### config.mk
export PLATFORM = asap7
export DESIGN_NAME = hazard_ctrl_flat
export DESIGN_NICKNAME = d
export VERILOG_FILES = /design/src/rtl/hazard_ctrl_if.sv /design/src/rtl/hazard_ctrl.sv /design/src/flat_wrapper.sv
export SDC_FILE = /design/constraint.sdc
export NUM_CORES = 1
export LEC_CHECK = 0
export BUFFER_PORTS_ARGS = -buffer_cell BUFx2_ASAP7_75t_R
export CAP_MARGIN = 30
export CORE_AREA = 1.2 1.2 12.5 12.7
export CORNER = WC
export DETAILED_ROUTE_END_ITERATION = 12
export DIE_AREA = 0 0 13.7 13.9
export PLACE_DENSITY_LB_ADDON = 0.12
export SYNTH_ARGS = -nofsm -noshare
export SYNTH_HDL_FRONTEND = slang
export SYNTH_SLANG_ARGS = --single-unit
### constraint.sdc
# times in ps, capacitances in fF
create_clock -name clk -period 635 [get_ports clk]
set_input_delay 31.75 -clock clk [delete_from_list [all_inputs] [get_ports clk]]
set_output_delay 31.75 -clock clk [all_outputs]
set_load 10 [all_outputs]
### src/rtl/hazard_ctrl_if.sv
// ID-stage hazard bundle: the ID instruction's register usage in, and stall/forward controls out.
// The master side is the decode stage; the slave side is the hazard controller.
interface hazard_ctrl_if #(
  parameter int unsigned REG_W = 5,
  parameter int unsigned CNT_W = 16
);
  logic             id_valid;
  logic [REG_W-1:0] id_rs;
  logic [REG_W-1:0] id_rt;
  logic             id_use_rs;
  logic             id_use_rt;
  logic [REG_W-1:0] id_rwd;
  logic             id_wr;
  logic             id_load;
  logic             stall;
  logic             bubble;
  logic [2:0]       rs_fwd;
  logic [2:0]       rt_fwd;
  logic [CNT_W-1:0] stall_cnt;

  modport master (
    output id_valid, id_rs, id_rt, id_use_rs, id_use_rt, id_rwd, id_wr, id_load,
    input  stall, bubble, rs_fwd, rt_fwd, stall_cnt
  );

  modport slave (
    input  id_valid, id_rs, id_rt, id_use_rs, id_use_rt, id_rwd, id_wr, id_load,
    output stall, bubble, rs_fwd, rt_fwd, stall_cnt
  );
endinterface

### src/rtl/hazard_ctrl.sv
// Five-stage pipeline hazard unit: EX/MEM/WB destination scoreboard, registered operand
// forwarding selects, one-cycle load-use stall and a saturating stall counter.
module hazard_ctrl #(
  parameter int unsigned REG_W     = 5,
  parameter int unsigned CNT_W     = 16,
  parameter bit          WB_BYPASS = 1'b1
) (
  input logic           clk,
  input logic           rst,
  hazard_ctrl_if.slave  bus
);

  logic             r_ex_v,  r_mem_v,  r_wb_v;
  logic [REG_W-1:0] r_ex_rwd, r_mem_rwd, r_wb_rwd;
  logic             r_ex_ld, r_mem_ld;
  logic [2:0]       r_rs_fwd, r_rt_fwd;
  logic [CNT_W-1:0] r_stall_cnt;

  logic       w_ex_rs, w_mem_rs, w_wb_rs;
  logic       w_ex_rt, w_mem_rt, w_wb_rt;
  logic       w_stall;
  logic [2:0] w_rs_fwd, w_rt_fwd;

  // Register 0 is hard-wired and never produces a match.
  always_comb begin
    w_ex_rs  = bus.id_use_rs && r_ex_v  && (r_ex_rwd  != '0) && (r_ex_rwd  == bus.id_rs);
    w_mem_rs = bus.id_use_rs && r_mem_v && (r_mem_rwd != '0) && (r_mem_rwd == bus.id_rs);
    w_wb_rs  = bus.id_use_rs && r_wb_v  && (r_wb_rwd  != '0) && (r_wb_rwd  == bus.id_rs);
    w_ex_rt  = bus.id_use_rt && r_ex_v  && (r_ex_rwd  != '0) && (r_ex_rwd  == bus.id_rt);
    w_mem_rt = bus.id_use_rt && r_mem_v && (r_mem_rwd != '0) && (r_mem_rwd == bus.id_rt);
    w_wb_rt  = bus.id_use_rt && r_wb_v  && (r_wb_rwd  != '0) && (r_wb_rwd  == bus.id_rt);
    w_stall  = bus.id_valid && r_ex_ld && (w_ex_rs || w_ex_rt);
  end

  // Nearest producer wins; an EX match here is always an ALU result since loads stall.
  always_comb begin
    w_rs_fwd = 3'd0;
    w_rt_fwd = 3'd0;
    if (bus.id_valid && !w_stall) begin
      if (w_ex_rs)                  w_rs_fwd = 3'd1;
      else if (w_mem_rs)            w_rs_fwd = r_mem_ld ? 3'd3 : 3'd2;
      else if (w_wb_rs && WB_BYPASS) w_rs_fwd = 3'd4;

      if (w_ex_rt)                  w_rt_fwd = 3'd1;
      else if (w_mem_rt)            w_rt_fwd = r_mem_ld ? 3'd3 : 3'd2;
      else if (w_wb_rt && WB_BYPASS) w_rt_fwd = 3'd4;
    end
  end

  always_ff @(posedge clk) begin
    if (rst) begin
      r_ex_v      <= 1'b0;
      r_ex_rwd    <= '0;
      r_ex_ld     <= 1'b0;
      r_mem_v     <= 1'b0;
      r_mem_rwd   <= '0;
      r_mem_ld    <= 1'b0;
      r_wb_v      <= 1'b0;
      r_wb_rwd    <= '0;
      r_rs_fwd    <= 3'd0;
      r_rt_fwd    <= 3'd0;
      r_stall_cnt <= '0;
    end else begin
      r_wb_v    <= r_mem_v;
      r_wb_rwd  <= r_mem_rwd;
      r_mem_v   <= r_ex_v;
      r_mem_rwd <= r_ex_rwd;
      r_mem_ld  <= r_ex_ld;
      // A stalled ID instruction enters EX as an invalid entry: the bubble.
      r_ex_v    <= bus.id_valid && bus.id_wr && !w_stall;
      r_ex_rwd  <= bus.id_rwd;
      r_ex_ld   <= bus.id_load && bus.id_valid && !w_stall;
      r_rs_fwd  <= w_rs_fwd;
      r_rt_fwd  <= w_rt_fwd;
      if (w_stall && (r_stall_cnt != '1)) begin
        r_stall_cnt <= r_stall_cnt + CNT_W'(1);
      end
    end
  end

  assign bus.stall     = w_stall;
  assign bus.bubble    = w_stall;
  assign bus.rs_fwd    = r_rs_fwd;
  assign bus.rt_fwd    = r_rt_fwd;
  assign bus.stall_cnt = r_stall_cnt;

endmodule
### src/flat_wrapper.sv
// flat-port wrapper written by rule: the top's interface ports become plain ports
module hazard_ctrl_flat 
#(
  parameter int unsigned REG_W     = 5,
  parameter int unsigned CNT_W     = 16,
  parameter bit          WB_BYPASS = 1'b1
)
  (clk, rst, bus_id_valid, bus_id_rs, bus_id_rt, bus_id_use_rs, bus_id_use_rt, bus_id_rwd, bus_id_wr, bus_id_load, bus_stall, bus_bubble, bus_rs_fwd, bus_rt_fwd, bus_stall_cnt);
  hazard_ctrl_if #(.REG_W(REG_W), .CNT_W(CNT_W)) bus_i ();
  input logic clk;
  input logic rst;
  input wire logic [$bits(bus_i.id_valid)-1:0] bus_id_valid;
  input wire logic [$bits(bus_i.id_rs)-1:0] bus_id_rs;
  input wire logic [$bits(bus_i.id_rt)-1:0] bus_id_rt;
  input wire logic [$bits(bus_i.id_use_rs)-1:0] bus_id_use_rs;
  input wire logic [$bits(bus_i.id_use_rt)-1:0] bus_id_use_rt;
  input wire logic [$bits(bus_i.id_rwd)-1:0] bus_id_rwd;
  input wire logic [$bits(bus_i.id_wr)-1:0] bus_id_wr;
  input wire logic [$bits(bus_i.id_load)-1:0] bus_id_load;
  output wire logic [$bits(bus_i.stall)-1:0] bus_stall;
  output wire logic [$bits(bus_i.bubble)-1:0] bus_bubble;
  output wire logic [$bits(bus_i.rs_fwd)-1:0] bus_rs_fwd;
  output wire logic [$bits(bus_i.rt_fwd)-1:0] bus_rt_fwd;
  output wire logic [$bits(bus_i.stall_cnt)-1:0] bus_stall_cnt;
  assign bus_i.id_valid = bus_id_valid;
  assign bus_i.id_rs = bus_id_rs;
  assign bus_i.id_rt = bus_id_rt;
  assign bus_i.id_use_rs = bus_id_use_rs;
  assign bus_i.id_use_rt = bus_id_use_rt;
  assign bus_i.id_rwd = bus_id_rwd;
  assign bus_i.id_wr = bus_id_wr;
  assign bus_i.id_load = bus_id_load;
  assign bus_stall = bus_i.stall;
  assign bus_bubble = bus_i.bubble;
  assign bus_rs_fwd = bus_i.rs_fwd;
  assign bus_rt_fwd = bus_i.rt_fwd;
  assign bus_stall_cnt = bus_i.stall_cnt;
  hazard_ctrl #(.REG_W(REG_W), .CNT_W(CNT_W), .WB_BYPASS(WB_BYPASS)) u_core (.clk(clk), .rst(rst), .bus(bus_i));
endmodule
---- After elaboration in Yosys (flattened, before gate mapping) ----
Cells that the tools add are included.
storage, ports and cells
  bits in registers ....................... 42
  bits of input ports ..................... 22
  output and inout port bits .............. 24
  word-level logic and storage cells ...... 63
operators by class
  $add $sub $neg .......................... 1
  equality and inequality tests ........... 7
  mux-type cells .......................... 7
  bitwise logic cells ..................... 1
  reductions and logical operators ........ 34
operators with widths
  kind                     count
  $eq A5 B5 Y1             6
  $logic_and A1 B1 Y1      26
  $add A16 B1 Y16 const B  1
  $ne A16 B16 Y1 const B   1
  $reduce_bool A5 Y1       3
  $mux W3                  4
  $reduce_or A3 Y1         2
  $mux W1                  3
  $reduce_or A2 Y1         1
  $logic_not A1 Y1         1
  $logic_or A1 B1 Y1       1
  $not A1 Y1               1

---- Logic depth before layout (Yosys ltp) ----
Gate-level depths: netlist of run 1.
  word-level depth ........................ 9
  mapped depth ............................ 8
  depth with buffers taken out ............ 6

---- Least setup slack after synthesis of run 1 ----
No wires, ideal clock.
  path type ............................... flip-flop to output port
  from .................................... register u_core.r_ex_rwd[4]
  to ...................................... output port bus_stall
  arrival ................................. 566.9 ps
  required time ........................... 603.2 ps
  setup slack ............................. 36.4 ps
  cell stages (with the launch flop) ...... 9
  path buffers ............................ 2
  cell sequence ........................... DFFHQNx1 -> XNOR2x1 -> OR4x1 -> OR5x1 -> BUFx2 -> AND2x2 -> INVx1 -> AND3x1 -> BUFx2
between the ends
  cells in the longest elaborated chain, start to end .. 5
  elaborated cells on any way between the ends .. 9
  classes of those cells .................. eq/ne: 2; reduce/logical: 7
RTL lines
  element                                                     RTL line                              text
  start, declared                                             hazard_ctrl.sv:14                     logic [REG_W-1:0] r_ex_rwd, r_mem_rwd, r_wb_rwd;
  start signal, assigned                                      hazard_ctrl.sv:71                     r_ex_rwd <= bus.id_rwd;
  $reduce_bool A5 Y1                                          hazard_ctrl.sv:26, hazard_ctrl.sv:29
  $logic_and A1 B1 Y1, on equally long branches (2 in a row)  hazard_ctrl.sv:26, hazard_ctrl.sv:29
  $logic_or A1 B1 Y1 *                                        hazard_ctrl.sv:32                     w_stall = bus.id_valid && r_ex_ld && (w_ex_rs || w_ex_rt);
  $logic_and A1 B1 Y1 *                                       hazard_ctrl.sv:32
  end, declared                                               flat_wrapper.sv:20                    output wire logic [$bits(bus_i.stall)-1:0] bus_stall;
Mark *: on every way between the ends. The rest lies on a longest branch, timed or not.

---- Worst setup path in the final report of run 1 ----
  from .................................... register u_core.r_ex_rwd[2]
  to ...................................... output port bus_bubble
between the ends
  cells in the longest elaborated chain, start to end .. 5
  elaborated cells on any way between the ends .. 9
  classes of those cells .................. eq/ne: 2; reduce/logical: 7
RTL lines
  element                                                     RTL line                              text
  $reduce_bool A5 Y1                                          hazard_ctrl.sv:26, hazard_ctrl.sv:29
  $logic_and A1 B1 Y1, on equally long branches (2 in a row)  hazard_ctrl.sv:26, hazard_ctrl.sv:29
  $logic_or A1 B1 Y1 *                                        hazard_ctrl.sv:32
  $logic_and A1 B1 Y1 *                                       hazard_ctrl.sv:32
  end, declared                                               flat_wrapper.sv:21                    output wire logic [$bits(bus_i.bubble)-1:0] bus_bubble;
Marked as above.

==> impl_results.md, run 1 <==
- Outcome: finished, final reports clean
- Cells on worst reg2reg path: 7
- Nets: 313
- Max Slew Vio Count: 0
- CP required: 603 ps
- Row Count: 42
- First-pass GRT wire length: 1.018 mm
- Max-cap violations: 0
- M2 Wirelength: 281 um
- Pleak: 455.5 nW
- Hold Path Origin: rst
- M3 routed WL: 299 um
- Crit start category: flip-flop
- Fin crit share: 0.9793
- ANT cells: 0
- Starting Density: 0.2422
- Vias per cell: 5.630
- Fmax: 1608 MHz
- Port buffer count: 45
- FF-to-FF Start: u_core.r_ex_rwd[2]
- CTS tree: done
- Hold depth: 2
- Gate Count Post-Synth: 227
- Final Hold Violating Endpoints: 0
- Area leader, netlist: DFFHQNx1
- Worst Skew: 6.621 ps
- Number of H-tree branching levels: 2
- Setup CP Type: flip-flop to output pin
- Tightest Pin Transition: 176.5 ps
- Unrepaired setup endpoints after global routing: yes
- Slew headroom: 0.4485
- All-layer global routing usage: 0.04237
- Sequential-to-total area share from yosys stat: 0.3970
- Critical Path Sink Type: output pin
- First-iteration detailed-routing DRC count: 13
- Finished Layout Cells: 376
- TritonCTS Buffers: 5
- Hold Path End: u_core.bus.stall_cnt[13]
- TritonRoute pass-1 iters: 2
- I/O Pins: 46
- Final setup fails: 0
- Routed length on M4: 36 um
- Fillers: 599
- IR drop worst, VDD: 1311 uV
- FF/Latch Area: 12.25 um2
- Placed instance count: 349
- DIE WIDTH: 13.70 um
- Distinct cells, synth: 26
- Pin count of the biggest net entering global routing: 21
- Seq cells post-synth: 42
- Reg2reg end: u_core.bus.stall_cnt[7]
- Ys Warns: 1
- DR WL/cell: 1.705 um
- Synth area leaders: DFFHQNx1 (40%), NOR2x1 (6.8%), XNOR2x2 (6.8%)
- Worst min path class: input port to flip-flop
- CTS clock-pin slew for the worst setup and hold paths: 39 ps
- Final HPWL DP: 505 um
- Core box area: 127.4 um2
- Die H: 13.90 um
- Final WL: 641 um
- CP arrival: 590 ps
- Reg-to-reg setup timing slack: 104 ps
- CTS Buffer Depth: 2
- Final ANT Viol Nets: 0
- Fin area: 38.23 um2
- DRC Markers: 0
- Die area: 190.4 um2
- CP max FO: 8
- RD Place Congestion: 0.5132
- Clock root cell: BUFx4
- Sinks on Clock Net: 42
- Area post-placement: 35.93 um2
- Post-Syn Nets: 249
- Footprint of the multi-input gates: 16.56 um2
- Mapped Area: 30.85 um2
- Share of layout cells above drive strength 1: 0.4384
- Mean Syn Cell Area: 0.1359 um2
- Share of the synthesized area in the top cell type: 0.3970
- Grt total ovfl: 0
- PD cells: 3051 mW/mm2
- Vias: 2117
- Tmin final: 621.8 ps
- Clk Latency, worst-skew pair: 83 ps
- Area Overhead vs Synth: 23.91%
- Vias in the first global route: 2062
-- logic make-up (layout without fill, tap and decap cells) --
group / Yosys count / after routing / share of synthesized area
DFF: 42 / 42 / 0.3970
xor gates and xnor gates: 29 / 29 / 0.1536
AOI/OAI and AO/OA: 33 / 33 / 0.1248
buffers and inverters: 38 / 103 / 0.06711
and+or+nand+nor: 85 / 85 / 0.2576
-- placed cells by master (no fill, tap or decap), types with 3 or more instances in the layout --
master,count
OR3x1,7
AND3x1,11
OAI21x1,6
XNOR2x1,6
AND2x2,16
AND5x1,5
DFFHQNx1,42
INVx1,29
OA211x2,4
BUFx4,5
OR5x1,4
OR4x1,9
XNOR2x2,13
BUFx2,67
AO21x1,9
NOR2x1,24
OA21x2,4
AND4x1,5
AO21x2,3
XOR2x2,10
-- metal layers --
metal / vias up / part of all wire / track usage
M1: 881 / - / -
M3: 80 / 0.47 / 0.08435
M4: 25 / 0.056 / 0.01695
M6: 0 / 0 / 0
M2: 1131 / 0.44 / 0.09093
M7: - / 0 / 0
M5: 0 / 0.037 / 0.01434
-- where the power goes --
part           internal, mW  switching [mW]  total (mW)  leakage [nW]
registers            0.0622         0.00148      0.0638           109
logic               0.00824         0.00530      0.0139           331
clock network        0.0183          0.0206      0.0389          15.2
total                0.0888          0.0274       0.117           456
-- cell usage after synthesis --
cell type  count
AND2x2        16
AND3x1        11
AND4x1         5
AND5x1         5
AO21x1         9
AO21x2         3
AO221x1        1
AO22x1         1
AO31x2         2
AOI21x1        2
AOI221x1       1
BUFx2          7
BUFx6f         2
DFFHQNx1      42
INVx1         29
NAND2x1        2
NOR2x1        24
OA211x2        4
OA21x2         4
OAI21x1        6
OR3x1          7
OR4x1         10
OR5x1          5
XNOR2x1        6
XNOR2x2       13
XOR2x2        10
-- cell type report --
class                   instances  share of cell area
multi-input cells             147              0.4333
flip-flops and latches         42              0.3204
repair buffers                 66              0.1259
well taps                      84             0.06407
inverters                      29             0.03318
clock buffers                   7             0.02059
clock inverters                 1            0.002670
-- through the flow --
| stage | setup WS, ps | power (mW) | utilization | setup TNS, ps | hold WS [ps] |
|---|---|---|---|---|---|
| after CTS | 2.931 | 0.1178 | 0.2989 | 0 | 0.6546 |
| final | 13.17 | 0.1166 | 0.3001 | 0 | 20.70 |
| after floorplan | 36.40 | 0.07495 | - | 0 | 41.38 |
| after global placement | 98.48 | 0.07891 | 0.2821 | 0 | 67.71 |
| after global routing | -9.521 | 0.1211 | 0.3001 | -18.58 | 20.56 |
| after detailed placement | 96.09 | 0.07881 | 0.2821 | 0 | 67.78 |
-- state kept, by name (all words and copies together) (netlist names) --
register and count:
u_core.r_ex_ld 1, u_core.bus.stall_cnt 16, u_core.bus.rt_fwd 3, u_core.r_wb_v 1
u_core.r_ex_v 1, u_core.r_wb_rwd 5, u_core.r_mem_v 1, u_core.r_ex_rwd 5
u_core.bus.rs_fwd 3, u_core.r_mem_rwd 5, u_core.r_mem_ld 1
-- timing repair --
item,in CTS,in global routing
setup buffers,2,1
resized for setup,1,1
hold endpoints to repair,8,1
hold buffers,15,1
endpoints found under the setup margin,2,2
-- critical path: stages (launching register included) --
cell and delay, ps:
DFFHQNx1 110, AO22x1 53, OR5x1 72, OR4x2 93, AND2x2 56, INVx1 19, AND3x1 41, BUFx2 60
-- worst max-delay path by stage --
stage	slack, ps	from	to
after floorplan	36	u_core.r_ex_rwd[4]	bus_stall
after global placement	98	u_core.r_ex_rwd[2]	u_core.bus.stall_cnt[5]
after detailed placement	96	u_core.r_ex_rwd[2]	bus_bubble
after CTS	3	u_core.r_ex_rwd[3]	bus_bubble
after global routing	-10	u_core.r_ex_rwd[2]	bus_bubble
final	13	u_core.r_ex_rwd[2]	bus_bubble
No activity file was read; power rests on OpenSTA's default activity.
==> run 2: changes to the inputs <==
--- a/config.mk
+++ b/config.mk
@@ -7,11 +7,12 @@
 export LEC_CHECK = 0
 export BUFFER_PORTS_ARGS = -buffer_cell BUFx2_ASAP7_75t_R
 export CAP_MARGIN = 30
-export CORE_AREA = 1.2 1.2 12.5 12.7
+export CORE_AREA = 1 1 12.3 12.5
 export CORNER = WC
 export DETAILED_ROUTE_END_ITERATION = 12
-export DIE_AREA = 0 0 13.7 13.9
+export DIE_AREA = 0 0 13.3 13.5
 export PLACE_DENSITY_LB_ADDON = 0.12
+export REMOVE_ABC_BUFFERS = 1
 export SYNTH_ARGS = -nofsm -noshare
 export SYNTH_HDL_FRONTEND = slang
 export SYNTH_SLANG_ARGS = --single-unit
==> run 2 against run 1 <==
Die area decreased by 5.7%. Design area increased by 1.2%. Worst hold slack got worse by 14 ps. Wire length increased by 3.9%. Sequential cell count unchanged. Clock skew decreased by 0.46 ps. Fmax about the same. Combinational power about the same. Sequential share of layout area decreased by 0.39 points. Largest cell class unchanged. Highest routed layer unchanged.
==> impl_results.md, run 2 (synthesis results as in run 1) <==
- Outcome: finished, final reports clean (unchanged)
- Worst Slack Setup Final: 13.70 ps (was 13.17 ps)
- Setup CP Type: flip-flop to output pin (unchanged)
- Final WL: 666 um (was 641 um)
- TritonRoute pass-1 iters: 3 (was 2)
- M2 Wirelength: 309 um (was 281 um)
- Fin crit share: 0.9784 (was 0.9793)
- Placed instance count: 350 (was 349)
- Cells on worst reg2reg path: 7 (unchanged)
- Area Overhead vs Synth: 25.43% (was 23.91%)
- Hold Path Origin: bus_id_use_rt (was rst)
- I/O Pins: 46 (unchanged)
- CP max FO: 8 (unchanged)
- TritonCTS Buffers: 5 (unchanged)
- All-layer global routing usage: 0.04721 (was 0.04237)
- Number of H-tree branching levels: 2 (unchanged)
- Max Slew Vio Count: 0 (unchanged)
- Slew headroom: 0.4537 (was 0.4485)
- Grt total ovfl: 0 (unchanged)
- Worst Skew: 6.161 ps (was 6.621 ps)
- Critical Path Sink Type: output pin (unchanged)
- Worst min path class: input port to flip-flop (unchanged)
- Crit start category: flip-flop (unchanged)
- PD cells: 3354 mW/mm2 (was 3051 mW/mm2)
- Final setup fails: 0 (unchanged)
- Fmax: 1610 MHz (was 1608 MHz)
- Max-cap violations: 0 (unchanged)
- DIE WIDTH: 13.30 um (was 13.70 um)
- Most frequent cells in the layout: BUFx2 (66), DFFHQNx1 (42), INVx1 (29) (was BUFx2 (67), DFFHQNx1 (42), INVx1 (29))
- CP required: 603 ps (about the same)
- Critical path, cell by cell: AO22x1 -> OR5x1 -> OR4x2 -> AND2x2 -> INVx1 -> AND3x1 -> BUFx2 (unchanged)
- CTS tree: done (unchanged)
- IR drop worst, VDD: 1796 uV (was 1311 uV)
- First-pass GRT wire length: 1.048 mm (was 1.018 mm)
- RD Place Congestion: 0.5282 (was 0.5132)
- Slowest-stage cell, CP: DFFHQNx1 (unchanged)
- Clk Latency, worst-skew pair: 83 ps (about the same)
- Reg-to-reg setup timing slack: 100 ps (was 104 ps)
- Pleak: 466.1 nW (was 455.5 nW)
- DR WL/cell: 1.767 um (was 1.705 um)
- Total power draw: 0.1298 mW (was 0.1166 mW)
- Vias in the first global route: 2061 (was 2062)
- Pre-CTS WS: 94.07 ps (was 96.09 ps)
- FF-to-FF Start: u_core.r_ex_rwd[2] (unchanged)
- Port buffer count: 45 (unchanged)
- Tightest Pin Transition: 174.8 ps (was 176.5 ps)
- Final Hold Violating Endpoints: 0 (unchanged)
- Die H: 13.50 um (was 13.90 um)
- Hold Slack: 6.662 ps (was 20.70 ps)
- Share of layout cells above drive strength 1: 0.4403 (was 0.4384)
- Unrepaired setup endpoints after global routing: yes (unchanged)
- Final ANT Viol Nets: 0 (unchanged)
- CTS Buffer Depth: 2 (unchanged)
- Sinks on Clock Net: 42 (unchanged)
- Vias per cell: 5.509 (was 5.630)
- Hold Path End: u_core.bus.rt_fwd[2] (was u_core.bus.stall_cnt[13])
- Hold depth: 3 (was 2)
- Vias: 2077 (was 2117)
- Core box area: 127.4 um2 (unchanged)
- Setup TNS: 0 ps (unchanged)
- ANT cells: 0 (unchanged)
- Starting Density: 0.2422 (unchanged)
- Row Count: 42 (unchanged)
- DRC Markers: 0 (unchanged)
- Pin count of the biggest net entering global routing: 20 (was 21)
- Finished Layout Cells: 377 (was 376)
- Routed length on M4: 40 um (was 36 um)
- Clock root cell: BUFx4 (unchanged)
- Reg2reg end: u_core.bus.stall_cnt[7] (unchanged)
- Nets: 314 (was 313)
- Slowest Stage Delay on Critical Path: 110 ps (about the same)
- CP arrival: 590 ps (about the same)
- CTS clock-pin slew for the worst setup and hold paths: 39 ps (about the same)
- First-iteration detailed-routing DRC count: 23 (was 13)
- Largest register FFs: 16 (unchanged)
- Final HPWL DP: 513 um (was 505 um)
- Most common cell after layout, fill and taps aside: BUFx2 (unchanged)
- M3 routed WL: 289 um (was 299 um)
- Tmin final: 621.3 ps (was 621.8 ps)
- Die area: 179.6 um2 (was 190.4 um2)
-- run 2: cell count changes in the layout (fill, tap and decap cells not counted), sizes merged --
cell / before / now
BUF: 73 / 75
INV: 30 / 29
-- run 2: worst max-delay path, delay by kind of cell (launching register included) --
family / cells / cell delay, ps
simple gates: 4 / 261
flops: 1 / 110
buf+inv: 2 / 79
compound gates: 1 / 53
-- run 2: area by class of cell --
cell class                 count  area, um2
timing repair buffer          67      4.899
fill                         635      88.68
sequential                    42      12.25
multi-input combinational    147      16.56
tap                           84      2.449
inverter                      29      1.268
clock buffer                   8      1.268
-- run 2: worst max-delay path by stage --
stage	start	end	slack, ps	cells after the start
floorplan	u_core.r_ex_rwd[2]	bus_bubble	62	6
finish	u_core.r_ex_rwd[2]	bus_stall	14	7
global route	u_core.r_ex_rwd[2]	bus_stall	-7	7
global placement	u_core.r_ex_rwd[4]	u_core.bus.stall_cnt[7]	98	7
CTS	u_core.r_ex_rwd[3]	bus_stall	2	7
detailed placement	u_core.r_ex_rwd[2]	u_core.bus.stall_cnt[7]	94	7
-- run 2: stage by stage --
stage | instance area, um2 | util
after floorplan | 30.05 | -
after global placement | 36.01 | 0.2827
after detailed placement | 36.01 | 0.2827
after CTS | 38.32 | 0.3008
after global routing | 38.70 | 0.3038
final | 38.70 | 0.3038
-- run 2: timing repair --
item                       in CTS  in global routing
hold buffers                   13                  2
hold endpoints to repair        8                  2
resized for setup               1                  1
setup buffers                   1                  3
setup endpoints to repair       2                  2
pin swaps                       0                  0
-- run 2: power breakdown --
part,total (mW),internal (mW),switching (mW)
logic,0.0141,0.00833,0.00546
registers,0.0638,0.0622,0.00149
clock network,0.0518,0.0309,0.0210
total,0.130,0.101,0.0279
-- run 2: per-layer routing --
metal / part of all wire / track usage / vias to the layer above
M7: 0 / 0 / -
M6: 0 / 0 / 0
M5: 0.039 / 0.01602 / 0
M4: 0.060 / 0.01919 / 29
M3: 0.43 / 0.08513 / 78
M2: 0.46 / 0.1117 / 1088
M1: - / - / 882
==> run 3: changes to the inputs <==
==> constraint.sdc (replaced) <==
# times in ps, capacitances in fF
create_clock -name clk -period 740 [get_ports clk]
set_input_delay 37 -clock clk [delete_from_list [all_inputs] [get_ports clk]]
set_output_delay 37 -clock clk [all_outputs]
set_load 10 [all_outputs]
==> run 3 against run 2 <==
Combinational power fell by 21%. Core utilization fell by 1.3 points. Wire length increased by 1.1%. Clock skew shrank 0.45 ps. Register-to-register slack better by 60 ps. Count of clock-buffer cells in the layout decreased by 2. Sequential cell count did not move. Setup slack improved by 85 ps. First-iteration DRC count is 87% higher. Sequential power down 14%. Largest power group unchanged. Highest routed layer unchanged.
==> impl_results.md, run 3 (synthesis results as in run 1) <==
- Nets: 300 (was 314)
- Row Count: 42 (unchanged)
- Fillers: 615 (was 635)
- Tightest Pin Transition: 218.2 ps (was 174.8 ps)
- CTS tree: done (unchanged)
- Vias in the first global route: 2020 (was 2061)
- Crit start category: flip-flop (unchanged)
- Port buffer count: 45 (unchanged)
- DIE WIDTH: 13.30 um (unchanged)
- FF/Latch Area: 12.25 um2 (unchanged)
- Fin crit share: 0.8664
- Power Internal: 0.07144 mW (was 0.1014 mW)
- Sequential Power Share: 0.588 (was 0.492)
- Max-cap violations: 0 (unchanged)
- Worst setup path start: u_core.r_ex_rwd[2] (unchanged)
- Slew headroom: 0.3181 (was 0.4537)
- Setup CP Type: flip-flop to output pin (unchanged)
- Largest register FFs: 16 (unchanged)
- I/O Pins: 46 (unchanged)
- Post-CTS sizing: 0 (was 1)
- Combinational Power Share: 0.119 (was 0.109)
- Starting Density: 0.2422 (unchanged)
- Hold Path Origin: bus_id_use_rs (was bus_id_use_rt)
- CP required: 703 ps (was 603 ps)
- First-iteration detailed-routing DRC count: 43 (was 23)
- Most common cell after layout, fill and taps aside: BUFx2 (unchanged)
- Outcome: finished, final reports clean (unchanged)
- Vias per cell: 5.784 (was 5.509)
- Clock root cell: BUFx4 (unchanged)
- Critical Path Sink Type: output pin (unchanged)
- Share of layout cells above drive strength 1: 0.4007 (was 0.4403)
- DRC Markers: 0 (unchanged)
- Total power draw: 0.09348 mW (was 0.1298 mW)
- Vias: 2088 (was 2077)
- Fin area: 36.99 um2 (was 38.70 um2)
- Sinks on Clock Net: 42 (unchanged)
- Worst min path class: input port to flip-flop (unchanged)
- ANT cells: 0 (unchanged)
- Unrepaired setup endpoints after global routing: no (was yes)
- Final ANT Viol Nets: 0 (unchanged)
- Pin count of the biggest net entering global routing: 21 (was 20)
- Clock Power Share: 0.293 (was 0.399)
- Setup TNS: 0 ps (unchanged)
- Final Hold Violating Endpoints: 0 (unchanged)
- Die area: 179.6 um2 (unchanged)
- Fmax: 1560 MHz
- Max Slew Vio Count: 0 (unchanged)
- FF-to-FF Start: u_core.r_ex_rwd[2] (unchanged)
- First-pass GRT wire length: 1.037 mm (was 1.048 mm)
- IR drop worst, VDD: 1271 uV (was 1796 uV)
- TritonRoute pass-1 iters: 3 (unchanged)
- Switch Pwr: 0.02160 mW (was 0.02791 mW)
- Final setup fails: 0 (unchanged)
- TritonCTS Buffers: 5 (unchanged)
- Tmin final: 641.2 ps
- CP arrival: 604 ps (was 590 ps)
- Number of H-tree branching levels: 2 (unchanged)
- Area post-placement: 35.85 um2 (was 36.01 um2)
- Most frequent cells in the layout: BUFx2 (53), DFFHQNx1 (42), INVx1 (29) (was BUFx2 (66), DFFHQNx1 (42), INVx1 (29))
- Final WL: 673 um (was 666 um)
- Core box area: 127.4 um2 (unchanged)
- Final HPWL DP: 516 um (was 513 um)
- PD cells: 2527 mW/mm2 (was 3354 mW/mm2)
- Footprint of the multi-input gates: 16.53 um2 (was 16.56 um2)
- CTS clock-pin slew for the worst setup and hold paths: 35 ps (was 39 ps)
- All-layer global routing usage: 0.04718 (was 0.04721)
- Pleak: 435.8 nW (was 466.1 nW)
- Die H: 13.50 um (unchanged)
- Grt total ovfl: 0 (unchanged)
- Clk Latency, worst-skew pair: 81 ps (was 83 ps)
- Switching part of the total: 0.2311 (was 0.2151)
- DR WL/cell: 1.864 um (was 1.767 um)
- Area Overhead vs Synth: 19.90% (was 25.43%)
- RD Place Congestion: 0.5238 (was 0.5282)
- CTS Buffer Depth: 2 (unchanged)
- CP max FO: 8 (unchanged)
- Worst Skew: 5.714 ps (was 6.161 ps)
[run 3: through the flow]
| stage | utilization | instances | setup WS, ps | hold slack [ps] |
|---|---|---|---|---|
| floorplan | - | 218 | 161.3 | 28.32 |
| global placement | 0.2815 | 348 | 160.2 | 72.60 |
| detailed placement | 0.2815 | 348 | 160.3 | 72.53 |
| CTS | 0.2904 | 361 | 95.03 | 3.495 |
| global route | 0.2904 | 361 | 77.43 | 2.808 |
| finish | 0.2904 | 361 | 98.83 | 6.880 |
[run 3: layer usage]
| metal | GRT usage | routed length [um] | vias up |
|---|---|---|---|
| M5 | 0.01486 | 24 | 0 |
| M2 | 0.1096 | 306 | 1105 |
| M1 | - | - | 855 |
| M3 | 0.08789 | 295 | 99 |
| M7 | 0 | 0 | - |
| M6 | 0 | 0 | 0 |
| M4 | 0.01897 | 46 | 29 |
[run 3: worst paths after layout]
check	cells past startpoint	endpoint	slack [ps]
worst min register to register	1	u_core.r_wb_v	86
worst max-delay path	7	bus_stall	99
worst min-delay path	3	u_core.bus.rs_fwd[2]	7
worst max register to register	6	u_core.bus.stall_cnt[7]	160
[run 3: layout make-up]
type | instances | area share
multi-input cells | 147 | 0.4470
flip-flops and latches | 42 | 0.3311
repair buffers | 53 | 0.1045
well taps | 84 | 0.06622
inverters | 29 | 0.03429
clock buffers | 6 | 0.01695
[run 3: worst max-delay path, cell delays in order, from the launching register on]
cell      delay, ps
DFFHQNx1        113
AO22x1           54
OR5x1            72
OR4x1            93
AND2x2           63
INVx1            18
AND3x1           44
BUFx2            62
[run 3: what timing repair did]
action / 4_1_cts / 5_1_grt
setup buffers: 0 / 0
hold buffers: 7 / 0
endpoints found under the hold margin: 7 / 0
[run 3: power by group through the flow]
| stage | Clock [mW] | Sequential, mW | Combinational [mW] |
|---|---|---|---|
| 6_report | 0.0274 | 0.0550 | 0.0112 |
| 4_1_cts | 0.0286 | 0.0549 | 0.0113 |
| 2_1_floorplan | 0 | 0.0568 | 0.00684 |
| 3_5_place_dp | 0 | 0.0571 | 0.0108 |
| 3_3_place_gp | 0 | 0.0571 | 0.0108 |
| 5_1_grt | 0.0301 | 0.0550 | 0.0118 |
